**config.mk**
```make
export PLATFORM = asap7
export DESIGN_NAME = video_page_engine
export DESIGN_NICKNAME = d
export VERILOG_FILES = /design/src/rtl/video_page_engine.sv
export SDC_FILE = /design/constraint.sdc
export NUM_CORES = 1
export LEC_CHECK = 0
export BUFFER_PORTS_ARGS = -buffer_cell BUFx2_ASAP7_75t_R
export CAP_MARGIN = 25
export CELL_PAD_IN_SITES_DETAIL_PLACEMENT = 1
export CELL_PAD_IN_SITES_GLOBAL_PLACEMENT = 1
export CORE_MARGIN = 0.75
export CORE_UTILIZATION = 44
export CORNER = TC
export DETAILED_ROUTE_END_ITERATION = 8
export PLACE_DENSITY = 0.82
export SYNTH_ARGS = -nofsm -noshare
export SYNTH_HDL_FRONTEND = slang
export SYNTH_SLANG_ARGS = --single-unit
export TNS_END_PERCENT = 10
```
**constraint.sdc**
```tcl
# times in ps, capacitances in fF
create_clock -name clk -period 460 [get_ports clk]
set_input_delay 46 -clock clk [delete_from_list [all_inputs] [get_ports clk]]
set_output_delay 46 -clock clk [all_outputs]
set_load 3 [all_outputs]
```
**src/rtl/video_page_engine.sv**
```systemverilog
// Video page command engine: fill/copy/blit/select over a single-port 4-page RAM, owns scanout page pointers.
// Build option: define VIDEO_BLIT_VSYNC_EN to hold blits until the next vsync_start pulse.
module video_page_engine #(
    parameter int PAGE_PIXELS = 64000
) (
    input  logic        clk,
    input  logic        reset,
    input  logic        cmd_valid,
    output logic        cmd_ready,
    input  logic [1:0]  cmd_op,
    input  logic [7:0]  cmd_dst,
    input  logic [7:0]  cmd_src,
    input  logic [3:0]  cmd_color,
    input  logic        vsync_start,
    output logic [17:0] mem_addr,
    output logic        mem_we,
    output logic [3:0]  mem_wdata,
    input  logic [3:0]  mem_rdata,
    output logic [1:0]  display_page,
    output logic [1:0]  work_page,
    output logic        busy
);

    localparam logic [15:0] LAST_PIX = 16'(PAGE_PIXELS - 1);

    localparam logic [1:0] OP_FILL   = 2'd0;
    localparam logic [1:0] OP_COPY   = 2'd1;
    localparam logic [1:0] OP_BLIT   = 2'd2;
    localparam logic [1:0] OP_SELECT = 2'd3;

    typedef enum logic [2:0] {
        IDLE,
        FILL,
        COPY_RD,
        COPY_WR,
        WAIT_VS,
        DONE
    } state_t;

    state_t      state, state_n;
    logic [15:0] cnt, cnt_n;
    logic [1:0]  dst_pg, dst_n;
    logic [1:0]  src_pg, src_n;
    logic [3:0]  color, color_n;
    logic        blit_keep, keep_n;
    logic        blit_swap, swap_n;
    logic [1:0]  disp_q, disp_n;
    logic [1:0]  back_q, back_n;
    logic [1:0]  work_q, work_n;

    logic        blit_go, go_keep, go_swap;
    logic [1:0]  go_page;

    logic [17:0] addr_q, addr_n;
    logic        we_q, we_n;
    logic [3:0]  wdata_q, wdata_n;
    logic        ready_q, busy_q;

    function automatic logic [1:0] resolve(input logic [7:0] id,
                                           input logic [1:0] disp,
                                           input logic [1:0] back);
        if (id < 8'd4)
            return id[1:0];
        else if (id == 8'hFE)
            return disp;
        else if (id == 8'hFF)
            return back;
        else
            return 2'd0;
    endfunction

    always_comb begin
        state_n = state;
        cnt_n   = cnt;
        dst_n   = dst_pg;
        src_n   = src_pg;
        color_n = color;
        keep_n  = blit_keep;
        swap_n  = blit_swap;
        disp_n  = disp_q;
        back_n  = back_q;
        work_n  = work_q;
        blit_go = 1'b0;
        go_keep = blit_keep;
        go_swap = blit_swap;
        go_page = dst_pg;

        case (state)
            IDLE: begin
                if (cmd_valid) begin
                    dst_n   = resolve(cmd_dst, disp_q, back_q);
                    src_n   = resolve(cmd_src, disp_q, back_q);
                    color_n = cmd_color;
                    keep_n  = (cmd_dst == 8'hFE);
                    swap_n  = (cmd_dst == 8'hFF);
                    cnt_n   = '0;
                    case (cmd_op)
                        OP_FILL: state_n = FILL;
                        OP_COPY: state_n = COPY_RD;
                        OP_BLIT: begin
`ifdef VIDEO_BLIT_VSYNC_EN
                            state_n = WAIT_VS;
`else
                            blit_go = 1'b1;
                            go_keep = keep_n;
                            go_swap = swap_n;
                            go_page = dst_n;
                            state_n = DONE;
`endif
                        end
                        OP_SELECT: begin
                            work_n  = dst_n;
                            state_n = DONE;
                        end
                        default: state_n = IDLE;
                    endcase
                end
            end
            FILL: begin
                if (cnt == LAST_PIX)
                    state_n = DONE;
                else
                    cnt_n = cnt + 16'd1;
            end
            COPY_RD: state_n = COPY_WR;
            COPY_WR: begin
                if (cnt == LAST_PIX) begin
                    state_n = DONE;
                end else begin
                    cnt_n   = cnt + 16'd1;
                    state_n = COPY_RD;
                end
            end
            WAIT_VS: begin
                if (vsync_start) begin
                    blit_go = 1'b1;
                    state_n = DONE;
                end
            end
            DONE:    state_n = IDLE;
            default: state_n = IDLE;
        endcase

        // Blit: 0xFF flips front/back, 0xFE leaves pointers alone, anything else retargets the front page.
        if (blit_go) begin
            if (go_swap) begin
                disp_n = back_q;
                back_n = disp_q;
            end else if (!go_keep) begin
                disp_n = go_page;
            end
        end
    end

    // Memory-port outputs are computed for the state being entered so they register alongside it.
    always_comb begin
        we_n    = 1'b0;
        addr_n  = '0;
        wdata_n = wdata_q;
        case (state_n)
            FILL: begin
                we_n    = 1'b1;
                addr_n  = {dst_n, cnt_n};
                wdata_n = color_n;
            end
            COPY_RD: addr_n = {src_n, cnt_n};
            COPY_WR: begin
                we_n   = 1'b1;
                addr_n = {dst_n, cnt_n};
            end
            default: ;
        endcase
    end

    always_ff @(posedge clk) begin
        if (!reset) begin
            state   <= IDLE;
            cnt     <= '0;
            disp_q  <= 2'd2;
            back_q  <= 2'd1;
            work_q  <= 2'd2;
            addr_q  <= '0;
            we_q    <= 1'b0;
            wdata_q <= '0;
            ready_q <= 1'b1;
            busy_q  <= 1'b0;
        end else begin
            state   <= state_n;
            cnt     <= cnt_n;
            disp_q  <= disp_n;
            back_q  <= back_n;
            work_q  <= work_n;
            addr_q  <= addr_n;
            we_q    <= we_n;
            wdata_q <= wdata_n;
            ready_q <= (state_n == IDLE);
            busy_q  <= (state_n != IDLE);
        end
    end

    always_ff @(posedge clk) begin
        dst_pg    <= dst_n;
        src_pg    <= src_n;
        color     <= color_n;
        blit_keep <= keep_n;
        blit_swap <= swap_n;
    end

    assign cmd_ready    = ready_q;
    assign busy         = busy_q;
    assign mem_addr     = addr_q;
    assign mem_we       = we_q;
    // Copy data is only available the cycle after the read, so it is forwarded straight to the write port.
    assign mem_wdata    = (state == COPY_WR) ? mem_rdata : wdata_q;
    assign display_page = disp_q;
    assign work_page    = work_q;

endmodule

```
==> results of run 1 <==
==> per-stage QoR <==
step           worst slack, ps  total power [mW]
2_1_floorplan              123             0.266
3_3_place_gp              90.7             0.280
3_5_place_dp              84.2             0.281
4_1_cts                   75.5             0.406
5_1_grt                   62.3             0.416
6_report                  73.7             0.404
==> state kept, by name, indices dropped and copies added (netlist names) <==
signal / flops
color: 4
work_page: 2
busy: 1
src_pg: 2
mem_we: 1
dst_pg: 2
back_q: 2
mem_addr: 18
cnt: 16
blit_keep: 1
wdata_q: 4
display_page: 2
blit_swap: 1
cmd_ready: 1
state: 3
==> repair_timing <==
| item | 4_1_cts | 5_1_grt |
|---|---|---|
| endpoints found under the hold margin | 0 | 4 |
| gates resized for setup | 0 | 0 |
| hold buffers | 0 | 4 |
==> area by class of cell <==
type                    count  area share [%]
clock inverters             1           0.146
multi-input cells         206            42.6
repair buffers             62            9.07
flip-flops and latches     60            35.1
well taps                  72            4.21
inverters                  59            5.18
clock buffers              15            3.72
==> tightest hold or removal path, stage by stage <==
cell	delay, ps
BUFx2	15
BUFx2	17
OA21x2	23
==> metal layers <==
| metal | part of all wire [%] | routed length [microns] |
|---|---|---|
| M2 | 39 | 314 |
| M3 | 51 | 414 |
| M4 | 6.7 | 54 |
| M5 | 3.3 | 27 |
| M6 | 0 | 0 |
| M7 | 0 | 0 |
==> cell families after synthesis <==
group                  Yosys count
AO/OA/AOI/OAI                   85
XOR/XNOR                         1
buffers and inverters           75
flip-flops                      60
AND/OR/NAND/NOR                120
==> power breakdown <==
part / internal [mW] / leakage, nW / switching [mW]
Clock: 0.0732 / 2.46 / 0.0567
Sequential: 0.177 / 13.3 / 0.00898
Combinational: 0.0396 / 30.2 / 0.0493
==> worst max path at each step <==
stage                                   endpoint  slack [ps]                from  depth (start not counted)
after detailed placement  mem_addr[5]$_SDFF_PN0_          84  cnt[11]$_SDFF_PN0_                          6
final                     mem_addr[3]$_SDFF_PN0_          74  cnt[11]$_SDFF_PN0_                          6
after global routing      mem_addr[3]$_SDFF_PN0_          62  cnt[11]$_SDFF_PN0_                          6
after floorplan           mem_addr[8]$_SDFF_PN0_         123  cnt[11]$_SDFF_PN0_                          9
after global placement    mem_addr[5]$_SDFF_PN0_          91  cnt[11]$_SDFF_PN0_                          6
after CTS                 mem_addr[3]$_SDFF_PN0_          75  cnt[11]$_SDFF_PN0_                          6
==> cell usage in the layout (no fill, tap or decap), drive strengths merged, types with 6 or more instances in the layout <==
cell,n
NOR2,18
AND4,9
DFFHQN,60
BUF,77
AND3,11
OA21,24
OR2,6
OA211,20
AO21,26
AND2,26
INV,60
OR4,7
NAND2,16
OR3,14
==> impl_metrics.env, run 1 <==
export IMPL_wl_microns=810
export IMPL_synth_compound_area_share_pct=21.3
export IMPL_crit_chain="OR4x1, OR5x1, OR2x2, AO32x1, AO21x2, AND2x2"
export IMPL_cp_required_ps=518
export IMPL_synth_seq_area_share_pct=41.0
export IMPL_grt_max_degree=30
export IMPL_worstHoldEndpoint="color[3]$_DFF_P_"
export IMPL_syn_to_final_growth_pct=16.9
export IMPL_busiest_layer="M3"
export IMPL_cts_inserted_buffers=9
export IMPL_path_max_fanout=16
export IMPL_grt_pass1_vias=3026
export IMPL_synth_distinct_cells=31
export IMPL_setup_worst_path_start_class="flip-flop"
export IMPL_fp_row_count=36
export IMPL_gr_total_overflow=0
export IMPL_htreeDepth=3
export IMPL_fin_skew_ps=5.73
export IMPL_fin_util_pct=52.2
export IMPL_ys_ff_latch=60
export IMPL_wl_per_cell_microns=1.71
export IMPL_drc=0
export IMPL_netlist_area_leader_share_pct=41.0
export IMPL_seq_area_sq_um=17.5
export IMPL_fin_area_sq_um=49.8
export IMPL_async_flop_share_pct=0
export IMPL_holdWs_ps=19.7
export IMPL_tightest_slew_ps=194
export IMPL_die_w_microns=11.3
export IMPL_multi_input_area_sq_um=21.2
export IMPL_syn_area_sq_um=42.6
export IMPL_worst_setup_path_end_kind="flip-flop"
export IMPL_first_iter_violations=46
export IMPL_layout_worst_path_cycle_share_pct=84.0
export IMPL_drive_gt1_share_pct=39.5
export IMPL_fin_crit_ps=386
export IMPL_fmax_ghz=2.59
export IMPL_routed_via_count=3089
export IMPL_ir_worst_vdd_uv=2160
export IMPL_synth_simple_area_share_pct=28.1
export IMPL_ant_nets=0
export IMPL_nNetsFinal=428
export IMPL_core_region_area_sq_um=95.5
export IMPL_synth_fp_nets=371
export IMPL_postCtsSetupBuffers=0
export IMPL_synth_xor_area_share_pct=0.376
export IMPL_setup_violations=0
export IMPL_clkSlewWorstSetupHoldPaths_ps=33
export IMPL_routabilityCongestion=0.525
export IMPL_placedCellCount=455
export IMPL_m4_usage_pct=2.54
export IMPL_ys_flop_type="DFFHQNx1"
export IMPL_placed_area_sq_um=47.6
export IMPL_worstSkewPairLatency_ps=62
export IMPL_maxCapViolCount=0
export IMPL_power_density_mw_per_mm2=8120
export IMPL_detailed_place_hpwl_microns=615
export IMPL_num_antenna_cells=0
export IMPL_cts_root_buf="BUFx2"
export IMPL_rr_startpoint="cnt[11]$_SDFF_PN0_"
export IMPL_synth_area_leader_cell="DFFHQNx1"
export IMPL_globalRoutem3Util_pct=17.5
export IMPL_r2r_cells=6
export IMPL_grt_util_all_layers_pct=8.14
export IMPL_criticalPathCategory="flip-flop to flip-flop"
export IMPL_tns_ps=0
export IMPL_synth_comb_area_leader="simple AND/OR/NAND/NOR gates"
export IMPL_start_util_pct=44.6
export IMPL_syn_area_per_cell_sq_um=0.125
export IMPL_hold_viol=0
export IMPL_cp_top_family="simple AND/OR/NAND/NOR gates"
export IMPL_boundaryPins=59
export IMPL_hold_depth=3
export IMPL_slowest_delay_ps=75
export IMPL_drv_slew=0
export IMPL_clockBufferDepth=2
export IMPL_max_slew_margin_pct=39.5
export IMPL_leakage_nw=45.9
export IMPL_critical_path_arrival_ps=445
export IMPL_cpMaxStageDelayCell="OR5x1"
export IMPL_dieArea_sq_um=129
export IMPL_grt_pass1_wl_microns=1320
export IMPL_synthAdderAreaFrac_pct=0
export IMPL_ys_warnings_count=1
export IMPL_instances_no_fill=475
export IMPL_vias_per_cell=6.50
export IMPL_yosysMostFrequentCell="DFFHQNx1"
export IMPL_hp_start="cmd_color[3]"
export IMPL_reg2reg_slack_ps=74
export IMPL_critical_path_buf_inv_count=0
export IMPL_die_h_microns=11.3
export IMPL_yosys_top_cells_area="DFFHQNx1 41%, INVx1 6.1%, OA21x2 5.7%, OA211x2 5.5%, AO21x1 5.1%"
export IMPL_io_buffer_count=58
export IMPL_cts_num_sinks=60
export IMPL_drt_first_pass_iters=2
export IMPL_synth_common_cells="60 x DFFHQNx1, 59 x INVx1, 25 x AO21x1"
export IMPL_cts_tree="done"
export IMPL_fillers=691
export IMPL_outcome="completed"
export IMPL_grt_use_m2_pct=16.3
export IMPL_postSynthCellCount=341
export IMPL_rr_endpoint="mem_addr[3]$_SDFF_PN0_"
export IMPL_rsz0062_at_grt="no"
export IMPL_hp_class="input pin to flip-flop"
(Power assumes the default switching activity.)
==> run 2, diff against run 1 <==
Settings changed: CORE_UTILIZATION 44 to 40, PLACE_DENSITY 0.82 to 0.79.
Clock period 460 ps to 330 ps, I/O delays scaled along.
==> impl_metrics.env, run 2 (synthesized netlist as in run 1, its figures left out) <==
export IMPL_grt_pass1_vias=3289
export IMPL_worstSkewPairLatency_ps=62
export IMPL_grt_pass1_wl_microns=1480
export IMPL_die_h_microns=11.8
export IMPL_clkSlewWorstSetupHoldPaths_ps=31
export IMPL_fp_row_count=38
export IMPL_io_buffer_count=58
export IMPL_cts_inserted_buffers=9
export IMPL_outcome="completed"
export IMPL_die_w_microns=11.8
export IMPL_vias_per_cell=6.37
export IMPL_wl_per_cell_microns=1.74
export IMPL_layout_worst_path_cycle_share_pct=97.8
export IMPL_clockBufferDepth=2
export IMPL_syn_to_final_growth_pct=22.7
export IMPL_drc=0
export IMPL_cts_num_sinks=60
export IMPL_worst_setup_path_end_kind="flip-flop"
export IMPL_ir_worst_vdd_uv=3340
export IMPL_htreeDepth=3
export IMPL_boundaryPins=59
export IMPL_path_max_fanout=4
export IMPL_num_antenna_cells=0
export IMPL_start_util_pct=40.3
export IMPL_detailed_place_hpwl_microns=665
export IMPL_setup_worst_path_start_class="flip-flop"
export IMPL_ant_nets=0
export IMPL_gr_total_overflow=0
export IMPL_critical_path_arrival_ps=384
export IMPL_dieArea_sq_um=140
export IMPL_reg2reg_slack_ps=7
export IMPL_first_iter_violations=65
export IMPL_grt_util_all_layers_pct=8.27
export IMPL_fin_area_sq_um=52.3
export IMPL_wl_microns=880
export IMPL_fin_skew_ps=5.67
export IMPL_routabilityCongestion=0.546
export IMPL_fin_crit_ps=323
export IMPL_largest_register_ffs=18
export IMPL_fmax_ghz=3.10
export IMPL_maxCapViolCount=0
export IMPL_hp_class="input pin to flip-flop"
export IMPL_routed_via_count=3229
export IMPL_criticalPathCategory="flip-flop to flip-flop"
export IMPL_placed_area_sq_um=49.7
export IMPL_setup_violations=0
export IMPL_tns_ps=0
export IMPL_drt_first_pass_iters=4
export IMPL_cts_root_buf="BUFx2"
export IMPL_grt_max_degree=30
export IMPL_cts_tree="done"
export IMPL_drv_slew=0
export IMPL_nNetsFinal=456
export IMPL_hold_viol=0
export IMPL_leakage_nw=50.6
export IMPL_rsz0062_at_grt="no"
export IMPL_final_common_cell="BUFx2"
export IMPL_drive_gt1_share_pct=43.9
export IMPL_power_density_mw_per_mm2=10600
export IMPL_layout_common_cells="72 x BUFx2, 60 x DFFHQNx1, 58 x INVx1"
export IMPL_core_region_area_sq_um=106
export IMPL_cp_required_ps=391
export IMPL_tightest_slew_ps=102
export IMPL_max_slew_margin_pct=68.3
-- run 2: critical path, cell delays in order, from the launching register on --
cell,delay (ps)
DFFHQNx1,62
OR5x1,59
OR5x1,60
OR5x1,59
OA211x2,37
OA21x2,26
AND2x4,18
-- run 2: stage by stage --
stage	total power, mW	hold WS (ps)	utilization, %	instances	worst slack (ps)
6_report	0.555	7.84	49.4	507	7.34
5_1_grt	0.573	2.36	49.4	507	0.768
4_1_cts	0.549	5.86	48.9	502	-0.354
3_5_place_dp	0.401	51.9	47.0	481	6.53
3_3_place_gp	0.399	51.6	47.0	481	10.9
2_1_floorplan	0.371	43.1	-	341	-6.85
-- run 2: worst paths after layout --
kind	end	start	cells past startpoint
min	color[1]$_DFF_P_	cmd_color[1]	3
max	mem_addr[14]$_SDFF_PN0_	cnt[4]$_SDFF_PN0_	6
min reg2reg	src_pg[0]$_DFF_P_	src_pg[0]$_DFF_P_	1
max reg2reg	mem_addr[14]$_SDFF_PN0_	cnt[4]$_SDFF_PN0_	6
-- run 2: power by group --
group	total (mW)	leakage (nW)	internal (mW)	switching, mW
Sequential	0.257	13.3	0.246	0.0105
Combinational	0.144	35.4	0.0689	0.0753
Clock	0.154	1.89	0.0758	0.0782
Total	0.555	50.6	0.391	0.164
-- run 2: repair_timing --
action | 4_1_cts | 5_1_grt
hold endpoints to repair | 4 | 0
hold buffers | 4 | 0
setup endpoints to repair | 7 | 20
gates resized for setup | 0 | 3
setup buffers | 1 | 5
pin swaps | 3 | 0
-- run 2: layer usage --
layer	vias to the layer above	GRT usage, %	wire (microns)
M7	-	0	0
M6	0	0	0
M5	0	2.74	30
M4	42	2.68	66
M3	150	17.6	444
M2	1711	17.3	339
M1	1326	-	-
-- run 2: cell type report --
class	instances	area, sq um
fillers	768	53.5
multi-input cells	206	21.3
flip-flops and latches	60	17.5
repair buffers	90	7.14
inverters	59	2.60
well taps	76	2.22
clock buffers	14	1.46
clock inverters	2	0.146
==> run 3, diff against run 2 <==
Settings changed: CAP_MARGIN 25 to 5, MAX_ROUTING_LAYER from default to M5.
==> impl_metrics.env, run 3 (synthesized netlist as in run 1, its figures left out) <==
export IMPL_outcome="completed"
export IMPL_routed_via_count=3182
export IMPL_place_worst_setup_slack_ps=5.39
export IMPL_syn_to_final_growth_pct=23.5
export IMPL_start_util_pct=40.3
export IMPL_grt_util_all_layers_pct=10.5
export IMPL_grt_max_degree=30
export IMPL_drive_gt1_share_pct=44.2
export IMPL_core_region_area_sq_um=106
export IMPL_hp_class="input pin to flip-flop"
export IMPL_p_total_uw=562
export IMPL_detailed_place_hpwl_microns=666
export IMPL_maxCapViolCount=0
export IMPL_criticalPathCategory="flip-flop to flip-flop"
export IMPL_nNetsFinal=459
export IMPL_cp_required_ps=391
export IMPL_tightest_slew_ps=101
export IMPL_fin_crit_ps=322
export IMPL_wl_microns=885
export IMPL_slowest_delay_ps=60
export IMPL_clkSlewWorstSetupHoldPaths_ps=32
export IMPL_max_slew_margin_pct=68.4
export IMPL_grt_pass1_vias=3203
export IMPL_vias_per_cell=6.24
export IMPL_worst_setup_path_end_kind="flip-flop"
export IMPL_die_w_microns=11.8
export IMPL_fmax_ghz=3.11
export IMPL_ir_worst_vdd_uv=3580
export IMPL_worstSkewPairLatency_ps=62
export IMPL_drc=0
export IMPL_gr_total_overflow=0
export IMPL_final_common_cell="BUFx2"
export IMPL_io_buffer_count=58
export IMPL_fillers=738
export IMPL_fin_ws_ps=8.31
export IMPL_wl_per_cell_microns=1.74
export IMPL_setup_worst_path_start_class="flip-flop"
export IMPL_ant_nets=0
export IMPL_grt_pass1_wl_microns=1460
export IMPL_leakage_nw=51.1
export IMPL_hold_viol=0
export IMPL_crit_chain="OR5x1, OR5x1, OR5x1, OA211x2, OA21x2, AND2x4"
export IMPL_drt_first_pass_iters=3
export IMPL_cpMaxStageDelayCell="DFFHQNx1"
export IMPL_layout_worst_path_cycle_share_pct=97.5
export IMPL_cts_root_buf="BUFx2"
export IMPL_clockBufferDepth=2
export IMPL_die_h_microns=11.8
export IMPL_critical_path_buf_inv_count=0
export IMPL_routabilityCongestion=0.620
export IMPL_drv_slew=0
export IMPL_fp_row_count=38
export IMPL_cts_tree="done"
export IMPL_num_antenna_cells=0
export IMPL_multi_input_area_sq_um=21.3
export IMPL_fin_area_sq_um=52.6
export IMPL_crit_top_cell="OR5x1"
export IMPL_htreeDepth=3
export IMPL_largest_register_ffs=18
export IMPL_cts_inserted_buffers=9
export IMPL_holdWs_ps=9.08
export IMPL_dieArea_sq_um=140
export IMPL_placed_area_sq_um=49.7
export IMPL_power_density_mw_per_mm2=10700
export IMPL_critical_path_arrival_ps=383
export IMPL_seq_area_sq_um=17.5
export IMPL_cp_top_family="simple AND/OR/NAND/NOR gates"
export IMPL_first_iter_violations=92
export IMPL_fin_skew_ps=5.79
export IMPL_setup_violations=0
export IMPL_boundaryPins=59
export IMPL_path_max_fanout=4
export IMPL_cts_num_sinks=60
export IMPL_layout_common_cells="72 x BUFx2, 60 x DFFHQNx1, 58 x INVx1"
## run 3: cell types whose count changed in the layout (fill, tap and decap cells not counted), sizes merged
| cell | before | now |
|---|---|---|
| BUF | 104 | 107 |
## run 3: what timing repair did
item / in CTS / in global routing
hold buffers: 4 / 0
gates resized for setup: 1 / 1
setup endpoints to repair: 9 / 6
pin swaps: 0 / 3
setup buffers: 4 / 5
cloned: 0 / 0
endpoints found under the hold margin: 4 / 0
## run 3: layout make-up
type                       count  share of cell area, %
multi-input combinational    206                   40.4
sequential                    60                   33.2
timing repair buffer          93                   14.2
inverter                      59                   4.93
tap                           76                   4.21
clock buffer                  14                   2.77
clock inverter                 2                  0.277
## run 3: final timing paths
| kind | from | to | slack, ps | cells after the start |
|---|---|---|---|---|
| setup reg to reg | cnt[4]$_SDFF_PN0_ | mem_addr[14]$_SDFF_PN0_ | 8 | 6 |
| hold / removal | cmd_color[0] | color[0]$_DFF_P_ | 9 | 3 |
| setup / recovery | cnt[4]$_SDFF_PN0_ | mem_addr[14]$_SDFF_PN0_ | 8 | 6 |
| hold reg to reg | src_pg[0]$_DFF_P_ | src_pg[0]$_DFF_P_ | 51 | 1 |
## run 3: report_power, final
| group | leakage, nW | internal [mW] | switching [mW] | total (mW) |
|---|---|---|---|---|
| registers | 13.3 | 0.246 | 0.0105 | 0.257 |
| clock network | 1.89 | 0.0758 | 0.0795 | 0.155 |
| logic | 36.0 | 0.0728 | 0.0769 | 0.150 |
| total | 51.1 | 0.395 | 0.167 | 0.562 |
## run 3: tightest hold or removal path: stages
cell	delay [ps]
BUFx2	15
BUFx2	17
OA21x2	23
## run 3: stage by stage
step	util (%)	cells	setup TNS, ps
after floorplan	-	341	-67.0
after global placement	47.0	481	0
after detailed placement	47.0	481	0
after CTS	49.3	505	0
after global routing	49.8	510	-1.47
final	49.8	510	0
## run 3: routing by layer
metal	wire length (microns)	part of all wire [%]	up-vias	GRT usage, %
M1	-	-	1332	-
M2	355	40	1667	17.7
M3	447	51	142	16.6
M4	50	5.6	41	2.27
M5	32	3.6	0	2.99
M6	0	0	0	-
M7	0	0	-	-
